### config.mk
export PLATFORM = ihp-sg13g2
export DESIGN_NAME = matmul_lanes
export DESIGN_NICKNAME = d
export VERILOG_FILES = /design/src/rtl/matmul_lanes.sv
export SDC_FILE = /design/constraint.sdc
export NUM_CORES = 1
export LEC_CHECK = 0
export ABC_AREA = 1
export BUFFER_PORTS_ARGS = -buffer_cell sg13g2_buf_2
export CELL_PAD_IN_SITES_DETAIL_PLACEMENT = 0
export CELL_PAD_IN_SITES_GLOBAL_PLACEMENT = 1
export CORE_ASPECT_RATIO = 0.75
export CORE_MARGIN = 25
export CORE_UTILIZATION = 30
export DETAILED_ROUTE_END_ITERATION = 6
export GPL_ROUTABILITY_DRIVEN = 0
export PLACE_DENSITY_LB_ADDON = 0.1
export SLEW_MARGIN = 20
export SYNTH_ARGS = -nofsm -noshare
export SYNTH_HDL_FRONTEND = slang
export SYNTH_SLANG_ARGS = --single-unit
export TNS_END_PERCENT = 50
### constraint.sdc
create_clock -name clk -period 5.47 [get_ports clk]
set_clock_uncertainty 0.05 [all_clocks]
set_input_delay 0.8205 -clock clk [delete_from_list [all_inputs] [get_ports clk]]
set_output_delay 0.8205 -clock clk [all_outputs]
set_load 0.05 [all_outputs]
### src/rtl/matmul_lanes.sv
// Multi-lane matrix multiplier: M3 = M1 x M2^T, one result element per RD_LAT+K+1 cycles.
// LANES products are summed per cycle; operands are signed or unsigned per run.
module matmul_lanes #(
   parameter int A        = 16,
   parameter int B        = 32,
   parameter int C        = 24,
   parameter int BITS     = 8,
   parameter int OUT_BITS = 4*BITS,
   parameter int LANES    = 4,
   parameter int RD_LAT   = 1
) (
   input  logic                    clk,
   input  logic                    rst,
   input  logic                    start,
   input  logic                    sgn,
   output logic                    busy,
   output logic                    done,
   output logic [$clog2(A)-1:0]    m1_addr,
   input  logic [B*BITS-1:0]       m1_data,
   output logic [$clog2(C)-1:0]    m2_addr,
   input  logic [B*BITS-1:0]       m2_data,
   output logic [$clog2(A*C)-1:0]  m3_wr_addr,
   output logic [OUT_BITS-1:0]     m3_wr_data,
   output logic                    m3_wr_ena
);

   localparam int K   = B / LANES;
   localparam int KW  = (K > 1) ? $clog2(K) : 1;
   localparam int RW  = $clog2(A);
   localparam int CW  = $clog2(C);
   localparam int AW  = $clog2(A*C);
   localparam logic [KW-1:0] K_LAST    = KW'(K-1);
   localparam logic [RW-1:0] A_LAST    = RW'(A-1);
   localparam logic [CW-1:0] C_LAST    = CW'(C-1);
   localparam logic [1:0]    WAIT_INIT = 2'((RD_LAT > 0) ? RD_LAT-1 : 0);

   typedef enum logic [1:0] {S_IDLE, S_FETCH, S_ACCUM, S_WRITE} state_t;

   state_t              state_q, state_d;
   logic [RW-1:0]       row_q, row_d;
   logic [CW-1:0]       col_q, col_d;
   logic [KW-1:0]       chunk_q, chunk_d;
   logic [1:0]          wait_q, wait_d;
   logic [OUT_BITS-1:0] acc_q, acc_d;
   logic                sgn_q, sgn_d;
   logic                done_q, done_d;

   logic [OUT_BITS-1:0] lane_sum;
   logic [BITS-1:0]     op1, op2;
   logic [OUT_BITS-1:0] ext1, ext2;
   int                  idx;
   state_t              next_elem;

   // Extending both operands to OUT_BITS before multiplying gives the exact product mod 2^OUT_BITS.
   always_comb begin
      lane_sum = '0;
      op1      = '0;
      op2      = '0;
      ext1     = '0;
      ext2     = '0;
      idx      = 0;
      for (int l = 0; l < LANES; l++) begin
         idx  = int'(chunk_q) * LANES + l;
         op1  = m1_data[idx*BITS +: BITS];
         op2  = m2_data[idx*BITS +: BITS];
         ext1 = {{(OUT_BITS-BITS){sgn_q & op1[BITS-1]}}, op1};
         ext2 = {{(OUT_BITS-BITS){sgn_q & op2[BITS-1]}}, op2};
         lane_sum = lane_sum + ext1 * ext2;
      end
   end

   assign next_elem = (RD_LAT == 0) ? S_ACCUM : S_FETCH;

   always_comb begin
      state_d = state_q;
      row_d   = row_q;
      col_d   = col_q;
      chunk_d = chunk_q;
      wait_d  = wait_q;
      acc_d   = acc_q;
      sgn_d   = sgn_q;
      done_d  = 1'b0;
      case (state_q)
         S_IDLE: begin
            if (start) begin
               sgn_d   = sgn;
               row_d   = '0;
               col_d   = '0;
               chunk_d = '0;
               acc_d   = '0;
               wait_d  = WAIT_INIT;
               state_d = next_elem;
            end
         end
         S_FETCH: begin
            if (wait_q == 2'd0) begin
               chunk_d = '0;
               state_d = S_ACCUM;
            end else begin
               wait_d = wait_q - 2'd1;
            end
         end
         S_ACCUM: begin
            acc_d = acc_q + lane_sum;
            if (chunk_q == K_LAST) begin
               state_d = S_WRITE;
            end else begin
               chunk_d = chunk_q + 1'b1;
            end
         end
         S_WRITE: begin
            acc_d   = '0;
            chunk_d = '0;
            wait_d  = WAIT_INIT;
            state_d = next_elem;
            if (col_q == C_LAST) begin
               col_d = '0;
               if (row_q == A_LAST) begin
                  row_d   = '0;
                  state_d = S_IDLE;
                  done_d  = 1'b1;
               end else begin
                  row_d = row_q + 1'b1;
               end
            end else begin
               col_d = col_q + 1'b1;
            end
         end
         default: state_d = S_IDLE;
      endcase
   end

   always_ff @(posedge clk) begin
      if (rst) begin
         state_q <= S_IDLE;
         row_q   <= '0;
         col_q   <= '0;
         chunk_q <= '0;
         wait_q  <= '0;
         acc_q   <= '0;
         sgn_q   <= 1'b0;
         done_q  <= 1'b0;
      end else begin
         state_q <= state_d;
         row_q   <= row_d;
         col_q   <= col_d;
         chunk_q <= chunk_d;
         wait_q  <= wait_d;
         acc_q   <= acc_d;
         sgn_q   <= sgn_d;
         done_q  <= done_d;
      end
   end

   assign busy       = (state_q != S_IDLE);
   assign done       = done_q;
   assign m1_addr    = row_q;
   assign m2_addr    = col_q;
   assign m3_wr_ena  = (state_q == S_WRITE);
   assign m3_wr_data = acc_q;
   assign m3_wr_addr = AW'(row_q) * AW'(C) + AW'(col_q);

endmodule

## Word-level counts from Yosys, hierarchy flattened

Cells that the tools add are included.

| storage, ports and cells | value |
|---|---|
| register bits | 50 |
| input port bits | 516 |
| output and inout bits | 53 |
| word-level logic and storage cells | 92 |

| operators by class | value |
|---|---|
| add/sub/neg operators | 12 |
| $mul | 5 |
| eq/ne operators | 12 |
| shift-type cells | 8 |
| mux-type cells | 23 |
| bitwise gates (word level) | 10 |
| reduce and logical (&&, ||, !) cells | 14 |

Operators with widths:

| kind | count |
|---|---|
| $shiftx 256x10->8 | 6 |
| $shiftx 256x9->8 | 2 |
| $pmux 32 s3 | 1 |
| $mul 9x9->18 | 4 |
| $add 32x32->32 | 1 |
| $mux 32 | 1 |
| $add 20x18->21 | 1 |
| $add 19x18->20 | 1 |
| $add 18x18->19 | 1 |
| $add 5x2->6 const B | 2 |
| $mux 4 | 3 |
| $pmux 3 s4 | 1 |
| $reduce_and 3->1 | 4 |
| $mux 2 | 5 |
| $mux 5 | 2 |
| $ne 2x2->1 const B | 5 |
| $pmux 5 s2 | 1 |
| $add 9x5->9 | 1 |
| $mux 3 | 3 |
| $and 1x1->1 | 8 |
| $pmux 2 s4 | 1 |
| $pmux 4 s2 | 1 |
| $add 5x1->6 const B | 1 |
| $mul 4x2->6 const B | 1 |
| other kinds (18) | 27 |

## Longest topological paths before layout

| logic depth | value |
|---|---|
| word-level depth | 9 |
| mapped depth | 78 |
| depth with buffers taken out | 72 |

## Least setup slack after synthesis

OpenSTA, ideal clock, no wires.

| path | value |
|---|---|
| path type | input -> register |
| start | input port m2_data[185] |
| end | register acc_q[31] (netlist: m3_wr_data[31]) |
| library setup time | 0.125 ns |
| arrival time | 5.348 ns |
| required time | 5.295 ns |
| slack | -0.053 ns |
| cell stages on the path | 47 |
| path buffers | 3 |
| cell sequence | nand2b_1 -> nand3_1 -> nand3_1 -> nand2_2 -> buf_8 -> nor2_2 -> nand2_2 -> o21ai_1 -> xor2_1 -> buf_2 -> xor2_1 -> nand2b_1 -> nand2_1 -> buf_2 -> inv_2 -> xnor2_1 -> xnor2_1 -> xor2_1 -> [... 11 more ...] -> nand4_1 -> nand2_1 -> nand2b_2 -> nand3_1 -> nand2_1 -> xnor2_1 -> xnor2_1 -> nand3_1 -> nand2_2 -> nand4_1 -> nand2_2 -> nand3_1 -> nand2_2 -> nand3_1 -> o21ai_1 -> nor2_1 -> nand3b_1 -> a21oi_2 |

| on the way | value |
|---|---|
| longest elaborated chain between the ends | 7 |
| elaborated cells on any way between the ends | 11 |
| classes of those cells | add/sub: 4; mul: 3; shift: 3; mux: 1 |

RTL lines:

| item | line | text |
|---|---|---|
| start: declaration | 21 | `input logic [B*BITS-1:0] m2_data,` |
| $shiftx 256x10->8 | 65 | `op2 = m2_data[idx*BITS +: BITS];` |
| $mul 9x9->18 | 68 | `lane_sum = lane_sum + ext1 * ext2;` |
| $add 18x18->19 | 68 |  |
| $add 19x18->20 | 68 |  |
| $add 20x18->21 * | 68 |  |
| $add 32x32->32 * | 104 | `acc_d = acc_q + lane_sum;` |
| $pmux 32 s3 * | 83 | `case (state_q)` |
| end signal: assignment | 140 | `acc_q <= '0;` |
| end signal: assignment | 149 | `acc_q <= acc_d;` |
| end: declaration | 44 | `logic [OUT_BITS-1:0] acc_q, acc_d;` |

Mark *: on every way between the ends. The rest lies on a longest branch, timed or not.
A chain may end at the register's enable or synchronous reset.

## Worst setup path after layout

| path | value |
|---|---|
| start | input port m2_data[47] |
| end | register acc_q[13] (netlist: m3_wr_data[13]) |

| on the way | value |
|---|---|
| longest elaborated chain between the ends | 8 |
| elaborated cells on any way between the ends | 14 |
| classes of those cells | add/sub: 4; mul: 3; shift: 3; mux: 1; bitwise: 3 |

RTL lines:

| item | line | text |
|---|---|---|
| $shiftx 256x10->8 | 65 |  |
| $and 1x1->1 | 67 | `ext2 = {{(OUT_BITS-BITS){sgn_q & op2[BITS-1]}}, op2};` |
| $mul 9x9->18 | 68 |  |
| $add 18x18->19 | 68 |  |
| $add 19x18->20 | 68 |  |
| $add 20x18->21 * | 68 |  |
| $add 32x32->32 * | 104 |  |
| $pmux 32 s3 * | 83 |  |

Marked as above.

==> flow_results.org <==
** CTS
- Clk slew on worst S/H paths :: 0.02 ns
- Number of buffers created by CTS :: 9
- Maximum count of clock buffers along a single path :: 2
- CTS root buf :: buf_16
- TritonCTS built the clock tree.
- CTS saw 50 sinks.
- Buffers inserted to repair hold after CTS numbered 0.
- H-tree depth :: 3
- The later pin in the worst-skew pair is clocked with a latency of 0.18 ns.

** Worst setup path
- CP Class :: primary input to flip-flop
- Required time at the worst-slack endpoint :: 5.46 ns
- Among the stages of the critical path, the cell type that occurs most often is buf_1.
- Critical path arrival :: 6.29 ns
- Among all stages on the critical path, the largest delay is contributed by xnor2_1.
- Slowest stage delay, CP :: 0.20 ns
- Highest fanout seen on the critical path :: 6
- Element type at the critical path end :: flip-flop
- Setup slack of the worst register-to-register path :: -0.75 ns
- The worst setup path is launched from a primary input.

** Synthesis
- Synth warnings :: 1
- Instance count of the mapped netlist :: 4422
- Top_reg_cell synth :: dfrbpq_1
- After synthesis, flip-flops and latches occupy 5.41% of the total area.
- The synthesized netlist occupies a cell area of 45300 um^2.
- The number of different library cells used by synthesis comes to 43.
- Syn avg cell area :: 10.2 um^2
- Number of storage elements in the synthesis netlist :: 50

** Global route
- The via count of the first global-routing pass was 34.7k.
- Overall routing resource usage :: 10.5%
- Remaining global-route overflow :: 0
- The number of antenna violations at the first check in global routing is 0.
- The first global-routing pass estimated 235000 um of wire.
- Entering global routing, the biggest net connects 9 pins.

** Floorplanning
- The floorplan step defined a die boundary enclosing 193000 um^2.
- The initial utilization of the core area, before any placement, comes to 30.4%.
- Floorplan row count :: 88
- During I/O placement, the number of pins put on the boundary was 569.
- Vertical die dimension :: 387 um
- Across the placement rows, the number of tap cells is 0.
- The die is 499 um wide.
- Placeable core region :: 149000 um^2

** Final layout
- The repair_antennas step left the layout with diodes totalling 0.
- Synth-to-Final Area Change :: 43.3%
- Fin nets :: 7302
- Cells fill 43.6% of the core in the end.
- Fraction of final layout cells with drive strength greater than 1 :: 20.1%

** STA
- The number of pins with negative max-slew slack in the final report came to 0.
- The count of endpoints failing hold in the final timing report came to 0.
- Max_slew headroom :: 87.9%
- For the pin with the worst max-slew slack, the measured transition is 0.304 ns.
- Setup repair after global routing could not meet its margin everywhere.
- Final period util :: 115%
- Slack of the critical path :: -0.831 ns
- The number of max-fanout violations in the final report came to 0.
- Based on the critical path, the design can be clocked at up to 159 MHz.
- Setup-failing EPs final :: 17
- The smallest clock period supported by the final layout is computed as 6.30 ns.

** Placement
- Buffers placed on the I/O ports in this run total 568.
- Hpwl dp :: 142000 um

** Route
- In this run, the number of DRC markers left after iteration 0 of detailed routing was 1235.
- Via total after detailed routing :: 33.4k
- Post-detailed-route via-to-cell ratio :: 4.91
- Wirelength per Cell :: 23.5 um
- In this run the remaining antenna-violating nets after routing total 0.
- Wirelength, routed :: 159000 um
- Pre-Repair DR Iteration Count :: 5
- For this run, design rule violations remaining after detail routing come to 0.

** Run status
- The flow ran to the end, but the final reports show violations.
- The final reports fail on setup timing.

** Hold path
- Type of the worst min-delay path :: flip-flop to flip-flop

** Flow run
- Across the run, the number of max-cap violations was 0.
[layer usage]
metal | global-route usage [%] | wire length (um)
Metal2 | 22.5 | 77200
Metal3 | 19.5 | 79500
Metal5 | 0.00870 | 142
Metal4 | 0.0238 | 2440
[metrics by stage]
stage	TNS (ns)	cells	worst slack (ns)	hold slack, ns	instance area [um^2]
floorplan	-0.0609	4471	-0.0365	0.240	45700
global placement	-9.95	6507	-0.842	0.259	61100
detailed placement	-11.39	6510	-0.962	0.262	61200
CTS	-5.96	6708	-0.574	0.271	63700
global route	-18.92	6790	-1.34	0.289	64900
finish	-8.82	6790	-0.831	0.268	64900
[flip-flops by register name, indices dropped and copies added, names as in the netlist]
| signal | cells |
|---|---|
| chunk_q | 3 |
| done | 1 |
| m1_addr | 4 |
| m2_addr | 5 |
| m3_wr_data | 32 |
| sgn_q | 1 |
| state_q | 2 |
| wait_q | 2 |
[critical path, delay by kind of cell]
kind,cells,cell delay (ns)
AOI/OAI and AO/OA,5,0.47
buffers and inverters,29,2.01
xor gates and xnor gates,8,1.27
and+or+nand+nor,21,1.72
[cell usage in the layout, fill, tap and decap left out, drive strengths merged]
cell type	netlist	layout
o21ai	156	156
or2	9	9
nor4	3	3
a221oi	16	16
buf	209	2524
nand3b	17	17
and2	102	102
nand2b	243	243
xnor2	306	306
nor3	47	47
nor2b	166	166
a22oi	15	15
and3	5	5
a21o	87	87
nand2	942	942
a21oi	347	347
nand4	5	5
nand3	475	475
dfrbpq	50	50
inv	441	447
nor2	473	473
tiehi	1	50
xor2	301	301
mux2	3	3
or4	1	1
[logic make-up after synthesis]
family | count (synthesis) | share of synthesized area, %
and+or+nand+nor | 2488 | 46.2
buffers and inverters | 652 | 15.2
AOI/OAI and AO/OA | 621 | 13.6
xor gates and xnor gates | 607 | 19.5
DFF | 50 | 5.41
muxes | 3 | 0.120
other | 1 | 0.0160
[area by class of cell]
| type | instances | area, um^2 |
|---|---|---|
| fillers | 10300 | 84100 |
| multi-input cells | 3719 | 36600 |
| repair buffers | 2515 | 22400 |
| inverters | 441 | 2640 |
| flip-flops and latches | 50 | 2450 |
| clock buffers | 9 | 408 |
| tie cells | 50 | 363 |
| clock inverters | 6 | 32.7 |
[Yosys cell counts (2+ instances only)]
library cell / n / share of area, %
a21o_1: 87 / 2.4
a21oi_1: 326 / 6.5
a21oi_2: 21 / 0.67
a221oi_1: 16 / 0.51
a22oi_1: 15 / 0.36
and2_1: 100 / 2.0
and2_2: 2 / 0.048
and3_1: 5 / 0.14
buf_1: 26 / 0.42
buf_16: 33 / 3.3
buf_2: 32 / 0.64
buf_4: 56 / 1.8
buf_8: 62 / 3.2
dfrbpq_1: 50 / 5.4
dlygate4sd2_1: 2 / 0.064
inv_1: 399 / 4.8
inv_16: 2 / 0.15
inv_2: 31 / 0.50
inv_4: 6 / 0.14
inv_8: 3 / 0.12
mux2_1: 3 / 0.12
nand2_1: 804 / 13
nand2_2: 138 / 3.3
nand2b_1: 231 / 4.6
nand2b_2: 12 / 0.38
nand3_1: 475 / 9.5
nand3b_1: 17 / 0.48
nand4_1: 5 / 0.12
nor2_1: 415 / 6.6
nor2_2: 58 / 1.4
nor2b_1: 161 / 3.2
nor2b_2: 5 / 0.14
nor3_1: 45 / 0.90
nor3_2: 2 / 0.072
nor4_1: 2 / 0.048
o21ai_1: 156 / 3.1
or2_1: 7 / 0.14
or2_2: 2 / 0.048
xnor2_1: 306 / 9.8
xor2_1: 301 / 9.6
[path summary, 6_finish.rpt]
path / start / endpoint / cells past startpoint
setup / recovery: m2_data[47] / m3_wr_data[13] / 63
hold / removal: m3_wr_data[19] / m3_wr_data[19] / 2
setup reg to reg: chunk_q[0] / m3_wr_data[13] / 65
hold reg to reg: m3_wr_data[19] / m3_wr_data[19] / 2
[repair_timing]
action                     CTS  global route
pin swaps                  167           176
cloned                       0             0
setup endpoints to repair   18            20
gates resized for setup    146           123
setup buffers              187            84
hold endpoints to repair     0             0
Power is not shown: default switching activity piles up to over one toggle a cycle in this logic, so the estimate is an artifact.
